[src/rtl/iencode_pkg.sv]
// rtl/iencode_pkg.sv - shared op enum, major opcodes and constants for the instruction encoder/loader
package iencode_pkg;

  typedef enum logic [3:0] {
    OP_ADDI = 4'd0,
    OP_ADDS = 4'd1,
    OP_BLT  = 4'd2,
    OP_B    = 4'd3,
    OP_CBZ  = 4'd4,
    OP_LDUR = 4'd5,
    OP_LSL  = 4'd6,
    OP_LSR  = 4'd7,
    OP_MUL  = 4'd8,
    OP_STUR = 4'd9,
    OP_SUBS = 4'd10,
    OP_INV  = 4'd11
  } op_e;

  typedef enum logic [1:0] {
    ST_IDLE = 2'd0,
    ST_RUN  = 2'd1,
    ST_FILL = 2'd2,
    ST_DONE = 2'd3
  } state_e;

  localparam logic [5:0]  MAJ_B    = 6'h05;
  localparam logic [7:0]  MAJ_CBZ  = 8'hB4;
  localparam logic [7:0]  MAJ_BLT  = 8'h54;
  localparam logic [9:0]  MAJ_ADDI = 10'h244;
  localparam logic [10:0] MAJ_LSR  = 11'h69A;
  localparam logic [10:0] MAJ_LSL  = 11'h69B;
  localparam logic [10:0] MAJ_SUBS = 11'h758;
  localparam logic [10:0] MAJ_ADDS = 11'h558;
  localparam logic [10:0] MAJ_MUL  = 11'h4D8;
  localparam logic [10:0] MAJ_STUR = 11'h7C0;
  localparam logic [10:0] MAJ_LDUR = 11'h7C2;

  localparam logic [4:0]  BLT_COND  = 5'h0B;
  localparam logic [5:0]  MUL_SHAMT = 6'h1F;
  localparam logic [31:0] NOP_WORD  = 32'h910003FF;

endpackage

[src/rtl/inst_encoder.sv]
// rtl/inst_encoder.sv - combinational LEGv8 field-to-word encoder with invalid-opcode flag
module inst_encoder
  import iencode_pkg::*;
(
  input  logic [3:0]  opcode,
  input  logic [4:0]  rd,
  input  logic [4:0]  rn,
  input  logic [4:0]  rm,
  input  logic [11:0] imm12,
  input  logic [25:0] imm26,
  input  logic [18:0] imm19,
  input  logic [8:0]  imm9,
  input  logic [5:0]  shamt,
  output logic [31:0] word,
  output logic        invalid
);

  // Forced fields (shamt for ADDS/SUBS/MUL, rm for shifts) mirror what the decoder matches on.
  always_comb begin
    word    = '0;
    invalid = 1'b0;
    case (opcode)
      OP_B:    word = {MAJ_B, imm26};
      OP_CBZ:  word = {MAJ_CBZ, imm19, rd};
      OP_BLT:  word = {MAJ_BLT, imm19, BLT_COND};
      OP_ADDI: word = {MAJ_ADDI, imm12, rn, rd};
      OP_ADDS: word = {MAJ_ADDS, rm, 6'h00, rn, rd};
      OP_SUBS: word = {MAJ_SUBS, rm, 6'h00, rn, rd};
      OP_MUL:  word = {MAJ_MUL, rm, MUL_SHAMT, rn, rd};
      OP_LSL:  word = {MAJ_LSL, 5'h00, shamt, rn, rd};
      OP_LSR:  word = {MAJ_LSR, 5'h00, shamt, rn, rd};
      OP_STUR: word = {MAJ_STUR, imm9, 2'b00, rn, rd};
      OP_LDUR: word = {MAJ_LDUR, imm9, 2'b00, rn, rd};
      default: invalid = 1'b1;
    endcase
  end

endmodule

[src/rtl/iencode_loader.sv]
// rtl/iencode_loader.sv - streams decoded fields, encodes them and writes instruction memory sequentially
// IENC_NOP_PAD_EN: after the last beat, pad the rest of memory with NOP words.
module iencode_loader
  import iencode_pkg::*;
#(
  parameter int DEPTH = 64,
  parameter int AW    = $clog2(DEPTH)
) (
  input  logic          clk,
  input  logic          reset,
  input  logic          start,
  input  logic          in_valid,
  output logic          in_ready,
  input  logic          in_last,
  input  logic [3:0]    in_opcode,
  input  logic [4:0]    in_rd,
  input  logic [4:0]    in_rn,
  input  logic [4:0]    in_rm,
  input  logic [11:0]   in_imm12,
  input  logic [25:0]   in_imm26,
  input  logic [18:0]   in_imm19,
  input  logic [8:0]    in_imm9,
  input  logic [5:0]    in_shamt,
  output logic          mem_we,
  output logic [AW-1:0] mem_addr,
  output logic [31:0]   mem_wdata,
  output logic [AW:0]   count,
  output logic          done,
  output logic          full,
  output logic          err_opcode
);

  localparam logic [AW:0] DEPTH_C = (AW+1)'(DEPTH);
  localparam logic [AW:0] ONE_C   = (AW+1)'(1);

  state_e        state, state_next;
  logic [AW:0]   count_next;
  logic          we_next, full_next, err_next;
  logic [AW-1:0] addr_next;
  logic [31:0]   wdata_next;
  logic [31:0]   enc_word;
  logic          enc_invalid;
  logic          accept;

  inst_encoder u_enc (
    .opcode  (in_opcode),
    .rd      (in_rd),
    .rn      (in_rn),
    .rm      (in_rm),
    .imm12   (in_imm12),
    .imm26   (in_imm26),
    .imm19   (in_imm19),
    .imm9    (in_imm9),
    .shamt   (in_shamt),
    .word    (enc_word),
    .invalid (enc_invalid)
  );

  assign in_ready = (state == ST_RUN) && (count < DEPTH_C);
  assign accept   = in_valid && in_ready;
  assign done     = (state == ST_DONE);

  always_comb begin
    state_next = state;
    count_next = count;
    we_next    = 1'b0;
    addr_next  = mem_addr;
    wdata_next = mem_wdata;
    full_next  = full;
    err_next   = err_opcode;
    case (state)
      ST_IDLE, ST_DONE: begin
        if (start) begin
          state_next = ST_RUN;
          count_next = '0;
          full_next  = 1'b0;
          err_next   = 1'b0;
          addr_next  = '0;
        end
      end
      ST_RUN: begin
        if (accept) begin
          if (enc_invalid) begin
            err_next = 1'b1;
          end else begin
            we_next    = 1'b1;
            addr_next  = count[AW-1:0];
            wdata_next = enc_word;
            count_next = count + ONE_C;
          end
          // Filling memory wins over in_last: there is nothing left to pad.
          if (count_next == DEPTH_C) begin
            full_next  = 1'b1;
            state_next = ST_DONE;
          end else if (in_last) begin
`ifdef IENC_NOP_PAD_EN
            state_next = ST_FILL;
`else
            state_next = ST_DONE;
`endif
          end
        end
      end
`ifdef IENC_NOP_PAD_EN
      ST_FILL: begin
        we_next    = 1'b1;
        addr_next  = count[AW-1:0];
        wdata_next = NOP_WORD;
        count_next = count + ONE_C;
        if (count_next == DEPTH_C) begin
          full_next  = 1'b1;
          state_next = ST_DONE;
        end
      end
`endif
      default: state_next = ST_IDLE;
    endcase
  end

  always_ff @(posedge clk) begin
    if (reset) begin
      state      <= ST_IDLE;
      count      <= '0;
      mem_we     <= 1'b0;
      mem_addr   <= '0;
      mem_wdata  <= '0;
      full       <= 1'b0;
      err_opcode <= 1'b0;
    end else begin
      state      <= state_next;
      count      <= count_next;
      mem_we     <= we_next;
      mem_addr   <= addr_next;
      mem_wdata  <= wdata_next;
      full       <= full_next;
      err_opcode <= err_next;
    end
  end

endmodule

[config.mk]
export PLATFORM = asap7
export DESIGN_NAME = iencode_loader
export DESIGN_NICKNAME = d
export VERILOG_FILES = /design/src/rtl/iencode_pkg.sv /design/src/rtl/inst_encoder.sv /design/src/rtl/iencode_loader.sv
export SDC_FILE = /design/constraint.sdc
export NUM_CORES = 1
export LEC_CHECK = 0
export ABC_CLOCK_PERIOD_IN_PS = 665
export BUFFER_PORTS_ARGS = -buffer_cell BUFx2_ASAP7_75t_R
export CAP_MARGIN = 15
export CORE_ASPECT_RATIO = 0.75
export CORE_MARGIN = 1
export CORE_UTILIZATION = 43
export CORNER = WC
export CTS_CLUSTER_DIAMETER = 10
export DETAILED_ROUTE_END_ITERATION = 7
export GPL_ROUTABILITY_DRIVEN = 0
export PLACE_DENSITY = 0.7
export SKIP_CTS_REPAIR_TIMING = 1
export SLEW_MARGIN = 0
export SYNTH_ARGS = -nofsm -noshare
export SYNTH_HDL_FRONTEND = slang
export SYNTH_HIERARCHICAL = 1
export SYNTH_MINIMUM_KEEP_SIZE = 0
export SYNTH_SLANG_ARGS = --single-unit
[constraint.sdc]
# times in ps, capacitances in fF
create_clock -name clk -period 665 [get_ports clk]
set_clock_uncertainty 20 [all_clocks]
set_input_delay 66.5 -clock clk [delete_from_list [all_inputs] [get_ports clk]]
set_output_delay 66.5 -clock clk [all_outputs]
set_load 5 [all_outputs]
==> flow_metrics.py, run 1 <==
metrics = {
    "outcome": {
        "status": "finished clean",
    },
    "worst_setup_path": {
        "rrSetupSlack_ps": 215,
        "reg2reg_depth": 4,
        "reg2reg_to": "mem_wdata[28]$_SDFFE_PP0P_",
        "worstPathRequired_ps": 727,
        "critPathKind": "in -> reg",
        "regToRegStartpoint": "state[1]$_SDFFE_PP0P_",
        "crit_path_end_kind": "register",
        "critPathMaxFanout": 34,
        "startpoint_type": "primary input",
        "arrival_ps": 594,
    },
    "final_layout": {
        "stdcell_area_sq_um": 57.7,
        "syn_to_final_growth_pct": 12.4,
        "fin_nets": 605,
        "layout_common_cells": "BUFx2 (154), INVx1 (52), DFFHQNx1 (50)",
        "drive_gt1_frac": 0.553,
        "layout_commonest_cell": "BUFx2",
        "diodes": 0,
    },
    "timing": {
        "final_hold_viol_count": 0,
        "finalCritPeriodShare": 0.800,
        "rsz0062_at_grt": "no",
        "fin_crit_ps": 532,
        "max_slew_margin": 0.438,
        "tightestPinTransition_ps": 180,
        "maxSlewViolCount": 0,
        "clock.fmax_mhz": 1880,
        "fin_ws_ps": 133,
        "tns_ps": 0,
        "setup_viol": 0,
    },
    "min_path": {
        "hold_class": "in -> reg",
        "hold_end": "mem_addr[0]$_SDFFE_PP0P_",
        "hold_depth": 3,
        "holdCritStartpoint": "reset",
    },
    "pwr": {
        "p_per_area_nw_per_um2": 2800,
        "ir_worst_vdd_mv": 0.843,
        "leakagePower_nw": 751,
        "p_total_w": 0.000162,
    },
    "clock_tree": {
        "clock_path_buffers": 2,
        "cts.sinks": 50,
        "htreeDepth": 2,
        "cts_root_buffer": "BUFx4",
        "clk_pin_slew_ps": 46,
        "clkLatencyLatePin_ps": 87,
        "cts-buffers-inserted": 5,
        "cts_tree": "built",
    },
    "routing": {
        "drc_errors": 0,
        "first_pass_iters": 4,
        "m3_length_um": 507,
        "wirelength_um": 1280,
        "final_antenna_net_count": 0,
        "drt_iter0_drc": 94,
        "vias_per_cell": 7.35,
        "wl_m2_um": 514,
        "dr_total_vias": 4247,
        "routedWlPerCell_um": 2.21,
        "route.m4.wl_um": 198,
    },
    "logic_synthesis": {
        "netlist_top_cells_area": "DFFHQNx1 (28%), BUFx6f (9.9%), OA211x2 (9.8%), OR2x2 (6.5%), BUFx2 (4.8%)",
        "ys.warnings.count": 33,
        "ys_seq_elements": 50,
        "ys_seq_area_frac": 0.284,
        "synth_top_area_frac": 0.284,
        "synth_nets": 515,
        "syn_inst": 419,
        "synth_cell_types": 38,
        "yosys.area.top_type": "DFFHQNx1",
        "syn_area_per_cell_sq_um": 0.123,
        "netlist_area_sq_um": 51.4,
    },
    "floorplanning": {
        "fp.dieH_um": 11.5,
        "rows": 34,
        "dieWidth_um": 14.6,
        "core-area_sq_um": 116,
        "initial_core_util": 0.445,
        "boundaryPins": 146,
        "dieArea_sq_um": 168,
    },
    "grt": {
        "grt_pass1_wl_um": 1990,
        "track_usage": 0.0917,
        "grt_pass1_vias": 3987,
        "grt_max_degree": 40,
        "overflow": 0,
    },
    "job": {
        "cap_violations": 0,
    },
    "placement": {
        "placed_area_sq_um": 56.6,
        "io_buffers": 145,
        "dp_hpwl_um": 1020,
        "dp_slack_ps": 47.3,
    },
}
-- flip-flops by register name, indices dropped and copies added (netlist names) --
register and cells:
err_opcode 1, mem_wdata 32, mem_we 1, mem_addr 6, state 2, full 1
count 7
-- per-stage QoR --
stage               hold WS [ps]  utilization  std cells
floorplan                   55.0            -        419
global placement            57.8        0.490        569
detailed placement          57.4        0.490        569
CTS                        -3.93        0.499        577
global route                16.6        0.500        578
finish                      19.8        0.500        578
-- kinds of logic (layout without fill, tap and decap cells) --
family,count (synthesis),after routing,share of synthesized area
AOI/OAI and AO/OA,135,135,0.316
buffers and inverters,129,220,0.207
and+or+nand+nor,103,103,0.187
DFF,50,50,0.284
xor gates and xnor gates,2,2,0.00653
-- per-layer routing --
metal  up-vias  GRT usage  part of all wire
M1        1623          -                 -
M2        2177      0.222              0.40
M3         379      0.153              0.40
M4          68     0.0493              0.15
M5           0     0.0293             0.045
M6           0          0                 0
M7           -          0                 0
-- power by group --
part | switching (W) | total, W | internal (W) | leakage (nW)
combinational | 0.0000241 | 0.0000477 | 0.0000230 | 608
sequential | 0.00000141 | 0.0000757 | 0.0000741 | 129
clock | 0.0000239 | 0.0000383 | 0.0000143 | 13.1
-- cell type report --
class                           count  area, sq um
Inverter                           57         2.61
Tap cell                           68         1.98
Clock inverter                      2        0.394
Fill cell                         636         57.8
Sequential cell                    50         14.6
Timing Repair Buffer              155         11.4
Clock buffer                        6        0.627
Multi-Input combinational cell    240         26.2
-- critical path, stage by stage --
cell and delay, ps:
BUFx2 52, INVx2 47, AND2x2 47, AO221x2 67, NOR2x1 46, OR4x2 146
OR2x2 61, OA211x2 54
-- worst max path at each step --
stage                     cells past startpoint    startpoint  slack (ps)                         end
after detailed placement                      8  in_opcode[3]          47   mem_wdata[3]$_SDFFE_PP0P_
after floorplan                              11  in_opcode[2]         117  mem_wdata[10]$_SDFFE_PP0P_
after global routing                          8  in_opcode[3]         120  mem_wdata[28]$_SDFFE_PP0P_
final                                         8  in_opcode[3]         133  mem_wdata[28]$_SDFFE_PP0P_
after global placement                        8  in_opcode[3]          53  mem_wdata[28]$_SDFFE_PP0P_
after CTS                                     8  in_opcode[3]         141  mem_wdata[29]$_SDFFE_PP0P_
-- synth_stat cells --
master / n
AND2x2: 9
AND2x4: 2
AND3x1: 13
AND3x2: 2
AND4x1: 1
AND5x2: 1
AO211x2: 1
AO21x1: 25
AO221x1: 11
AO221x2: 1
AO222x2: 6
AO22x1: 11
AO32x1: 12
AO33x2: 1
AOI211x1: 2
AOI21x1: 3
BUFx12f: 1
BUFx2: 34
BUFx3: 2
BUFx6f: 35
DFFHQNx1: 50
INVx1: 53
INVx2: 3
INVx5: 1
NAND2x1: 5
NOR2x1: 13
NOR3x1: 1
OA211x2: 43
OA21x2: 8
OAI21x1: 5
OAI22x1: 6
OR2x2: 38
OR3x1: 10
OR4x1: 4
OR4x2: 1
OR5x1: 3
XOR2x1: 1
XOR2x2: 1
(Power assumes the default switching activity.)
==> inputs of run 2 (changes only) <==
- ABC_CLOCK_PERIOD_IN_PS: 665 -> 481
- PLACE_DENSITY: 0.7 -> 0.73
- clock period: 665 -> 481 ps (I/O delays scaled with it)
==> run 2 against run 1 <==
  * Non-clock buffer count up 19
  * Combinational power up 45%
  * Largest cell class unchanged
  * Sequential share of layout area down 0.77 points
  * Via count up 2.6%
==> flow_metrics.py, run 2 (same netlist as run 1, synthesis figures left out) <==
metrics = {
    "final_layout": {
        "multi_input_area_sq_um": 26.4,
        "syn_to_final_growth_pct": 15.9,
        "stdcell_area_sq_um": 59.5,
        "diodes": 0,
        "layout_common_cells": "BUFx2 (171), INVx1 (51), DFFHQNx1 (50)",
        "drive_gt1_frac": 0.575,
        "top_regs": "mem_wdata (32), count (7), mem_addr (6)",
        "final-seq-area_sq_um": 14.6,
        "max_flop_register": "mem_wdata",
        "largest_reg_flops": 32,
        "fin_nets": 624,
        "n_fill_cell": 660,
        "layout_commonest_cell": "BUFx2",
    },
    "worst_setup_path": {
        "worstPathRequired_ps": 413,
        "critPathTopFamily": "flip-flops",
        "crit_path_end_kind": "primary output",
        "critPathBufInv": 2,
        "crit_chain": "INVx1 -> AND3x1 -> BUFx2",
        "arrival_ps": 363,
        "critPathMaxFanout": 8,
        "cp_slowest_stage_delay_ps": 124,
        "cp_slowest_cell": "DFFHQNx1",
        "critPathKind": "reg -> out",
        "startpoint_type": "register",
    },
    "routing": {
        "wirelength_um": 1350,
        "routedWlPerCell_um": 2.27,
        "first_pass_iters": 4,
        "vias_per_cell": 7.30,
        "drt_iter0_drc": 107,
        "drc_errors": 0,
        "final_antenna_net_count": 0,
        "dr_total_vias": 4357,
    },
    "timing": {
        "hold_slack_ps": 6.62,
        "clock.fmax_mhz": 2320,
        "finalCritPeriodShare": 0.896,
        "rsz0062_at_grt": "no",
        "maxSlewViolCount": 0,
        "fin_ws_ps": 49.8,
        "tns_ps": 0,
        "final_hold_viol_count": 0,
        "setup_viol": 0,
        "fin_crit_ps": 431,
        "max_slew_margin": 0.435,
        "tightestPinTransition_ps": 181,
    },
    "floorplanning": {
        "initial_core_util": 0.445,
        "boundaryPins": 146,
        "fp.dieH_um": 11.5,
        "rows": 34,
        "dieWidth_um": 14.6,
        "dieArea_sq_um": 168,
        "core-area_sq_um": 116,
    },
    "clock_tree": {
        "cts_tree": "built",
        "cts-buffers-inserted": 5,
        "cts.sinks": 50,
        "clkLatencyLatePin_ps": 84,
        "clock_path_buffers": 2,
        "clk_pin_slew_ps": 42,
        "cts_root_buffer": "BUFx4",
        "htreeDepth": 2,
    },
    "min_path": {
        "hold_class": "in -> reg",
    },
    "pwr": {
        "p_sw_w": 0.0000682,
        "p_comb_frac": 0.302,
        "p_total_w": 0.000230,
        "leakagePower_nw": 791,
        "clockPowerShare": 0.243,
        "p_per_area_nw_per_um2": 3860,
        "ir_worst_vdd_mv": 1.27,
        "p_int_w": 0.000161,
        "p_seq_frac": 0.455,
        "switching_share": 0.297,
    },
    "placement": {
        "dp_slack_ps": -5.95,
        "dp_hpwl_um": 1100,
        "io_buffers": 145,
        "placed_area_sq_um": 58.6,
    },
    "job": {
        "cap_violations": 0,
    },
    "grt": {
        "overflow": 0,
        "grt_pass1_vias": 4145,
        "grt_pass1_wl_um": 2090,
        "grt_max_degree": 40,
        "track_usage": 0.0972,
    },
    "outcome": {
        "status": "finished clean",
    },
}
## run 2: changes by cell type in the layout (fill, tap and decap cells not counted)
cell	change
INVx1	-1
INVx3	-1
CKINVDCx5p33	-1
BUFx2	+17
BUFx4f	-1
AND3x4	+1
INVx5	+2
AND2x2	-1
BUFx10	+1
NOR2x2	+2
AND2x4	+1
BUFx6f	+3
NOR2x1	-2
AND3x2	-1
## run 2: layout make-up
cell class | count | share of cell area
multi-input cells | 240 | 0.444
flip-flops and latches | 50 | 0.245
repair buffers | 174 | 0.218
inverters | 57 | 0.0448
well taps | 68 | 0.0333
clock buffers | 7 | 0.0132
clock inverters | 1 | 0.00171
## run 2: path summary, 6_finish.rpt
check                                         startpoint                          to  slack [ps]  cells after the start
worst min-delay path                               reset    mem_addr[0]$_SDFFE_PP0P_           7                      3
worst max-delay path               state[0]$_SDFFE_PP0P_                    in_ready          50                      3
worst max register to register     state[1]$_SDFFE_PP0P_  mem_wdata[23]$_SDFFE_PP0P_          60                      5
worst min register to register  mem_addr[1]$_SDFFE_PP0P_    mem_addr[1]$_SDFFE_PP0P_          58                      1
## run 2: power groups by stage
stage / combinational (W) / clock (W) / sequential, W
after global routing: 0.0000724 / 0.0000588 / 0.000105
final: 0.0000693 / 0.0000558 / 0.000105
after detailed placement: 0.0000690 / 0 / 0.000109
after floorplan: 0.0000592 / 0 / 0.000108
after CTS: 0.0000691 / 0.0000561 / 0.000105
after global placement: 0.0000683 / 0 / 0.000109
## run 2: worst min-delay path: stages
cell,delay [ps]
BUFx2,19
BUFx2,47
OAI22x1,22
## run 2: per-stage QoR
| stage | std cells | utilization |
|---|---|---|
| after floorplan | 419 | - |
| after global placement | 588 | 0.507 |
| after detailed placement | 588 | 0.507 |
| after CTS | 596 | 0.515 |
| after global routing | 597 | 0.516 |
| final | 597 | 0.516 |
## run 2: routing by layer
| layer | global-route usage | wire length (um) | vias to the layer above |
|---|---|---|---|
| M1 | - | - | 1661 |
| M2 | 0.233 | 514 | 2270 |
| M3 | 0.162 | 549 | 350 |
| M4 | 0.0529 | 219 | 76 |
| M5 | 0.0327 | 71 | 0 |
| M6 | 0 | 0 | 0 |
| M7 | 0 | 0 | - |
==> inputs of run 3 (changes only) <==
- CORE_MARGIN: 1 -> 1.5
==> run 3 against run 2 <==
  * Worst setup slack worse by 0.96 ps
  * Design area up 0.12%
  * Global-route usage down 1.3 points
  * Core utilization up 0.063 points
  * Die area up 16%
==> flow_metrics.py, run 3 (same netlist as run 1, synthesis figures left out) <==
metrics = {
    "grt": {
        "track_usage": 0.0847,
        "grt_pass1_wl_um": 2110,
        "grt_max_degree": 40,
        "overflow": 0,
        "grt_pass1_vias": 4064,
    },
    "timing": {
        "rsz0062_at_grt": "no",
        "hold_slack_ps": 4.44,
        "setup_viol": 0,
        "tns_ps": 0,
        "finalCritPeriodShare": 0.898,
        "max_slew_margin": 0.455,
        "fin_crit_ps": 432,
        "tightestPinTransition_ps": 174,
        "final_hold_viol_count": 0,
        "maxSlewViolCount": 0,
        "clock.fmax_mhz": 2310,
    },
    "pwr": {
        "p_seq_frac": 0.463,
        "p_per_area_nw_per_um2": 3790,
        "clockPowerShare": 0.231,
        "switching_share": 0.313,
        "ir_worst_vdd_mv": 1.25,
        "p_int_w": 0.000154,
        "leakagePower_nw": 788,
        "p_sw_w": 0.0000706,
        "p_comb_frac": 0.306,
    },
    "outcome": {
        "status": "finished clean",
    },
    "floorplanning": {
        "core-area_sq_um": 116,
        "rows": 34,
        "fp.dieH_um": 12.5,
        "initial_core_util": 0.445,
        "dieArea_sq_um": 195,
        "boundaryPins": 146,
        "dieWidth_um": 15.6,
    },
    "clock_tree": {
        "cts_tree": "built",
        "cts-buffers-inserted": 5,
        "clkLatencyLatePin_ps": 86,
        "clk_pin_slew_ps": 45,
        "htreeDepth": 2,
        "cts_root_buffer": "BUFx4",
        "cts.sinks": 50,
        "clock_path_buffers": 2,
    },
    "routing": {
        "vias_per_cell": 7.33,
        "wirelength_um": 1390,
        "final_antenna_net_count": 0,
        "drt_iter0_drc": 101,
        "dr_total_vias": 4362,
        "first_pass_iters": 4,
        "routedWlPerCell_um": 2.33,
        "drc_errors": 0,
    },
    "worst_setup_path": {
        "startpoint_type": "register",
        "critPathBufInv": 2,
        "reg2reg_depth": 5,
        "cp.depth": 3,
        "critPathMaxFanout": 8,
        "crit_chain": "INVx1 -> AND3x1 -> BUFx2",
        "critPathTopFamily": "flip-flops",
        "worstPathRequired_ps": 413,
        "cp-startpoint": "state[0]$_SDFFE_PP0P_",
        "rrSetupSlack_ps": 67,
        "reg2reg_to": "mem_wdata[27]$_SDFFE_PP0P_",
        "regToRegStartpoint": "state[1]$_SDFFE_PP0P_",
        "arrival_ps": 364,
        "cp_slowest_stage_delay_ps": 124,
        "critPathKind": "reg -> out",
        "crit_path_end_kind": "primary output",
        "cp_slowest_cell": "DFFHQNx1",
    },
    "min_path": {
        "hold_end": "state[0]$_SDFFE_PP0P_",
        "hold_class": "in -> reg",
        "holdCritStartpoint": "reset",
        "hold_depth": 3,
    },
    "final_layout": {
        "layout_common_cells": "BUFx2 (165), INVx1 (51), DFFHQNx1 (50)",
        "max_flop_register": "mem_wdata",
        "layout_commonest_cell": "BUFx2",
        "largest_reg_flops": 32,
        "syn_to_final_growth_pct": 16.1,
        "drive_gt1_frac": 0.573,
        "fin_nets": 622,
        "top_regs": "mem_wdata (32), count (7), mem_addr (6)",
        "diodes": 0,
    },
    "placement": {
        "dp_hpwl_um": 1130,
        "io_buffers": 145,
    },
    "job": {
        "cap_violations": 0,
    },
}
## run 3: power by group through the flow
stage	logic (W)	clock network [W]	registers [W]
2_1_floorplan	0.0000592	0	0.000108
3_3_place_gp	0.0000681	0	0.000109
3_5_place_dp	0.0000685	0	0.000109
4_1_cts	0.0000687	0.0000534	0.000105
5_1_grt	0.0000722	0.0000565	0.000105
6_report	0.0000690	0.0000522	0.000105
## run 3: how the worst max path moves through the flow
stage / endpoint / slack (ps)
detailed placement: state[1]$_SDFFE_PP0P_ / -6
CTS: in_ready / 46
finish: in_ready / 49
global route: in_ready / 32
floorplan: mem_wdata[10]$_SDFFE_PP0P_ / -13
global placement: state[1]$_SDFFE_PP0P_ / -3
## run 3: through the flow
stage	cells	utilization	power [W]	cell area, sq um	setup slack (ps)
final	595	0.516	0.000226	59.6	48.9
after global placement	585	0.506	0.000177	58.5	-3.28
after detailed placement	585	0.506	0.000177	58.5	-5.99
after global routing	595	0.516	0.000234	59.6	32.5
after CTS	593	0.515	0.000227	59.5	45.8
after floorplan	419	-	0.000167	52.2	-13.4
## run 3: metal layers
| layer | wire (um) | part of all wire | GRT usage |
|---|---|---|---|
| M2 | 568 | 0.41 | 0.205 |
| M6 | 0 | 0 | 0 |
| M5 | 67 | 0.048 | 0.0263 |
| M3 | 521 | 0.38 | 0.134 |
| M4 | 228 | 0.16 | 0.0532 |
| M7 | 0 | 0 | 0 |
## run 3: cell type report
cell class                 count  area [sq um]
timing repair buffer         172          12.9
inverter                      57          2.67
clock buffer                   5         0.510
tap                           68          1.98
clock inverter                 3         0.496
sequential                    50          14.6
multi-input combinational    240          26.4
fill                         619          55.9
## run 3: worst min-delay path, cell delays in order
cell	delay, ps
BUFx2	19
BUFx2	41
NOR2x1	25
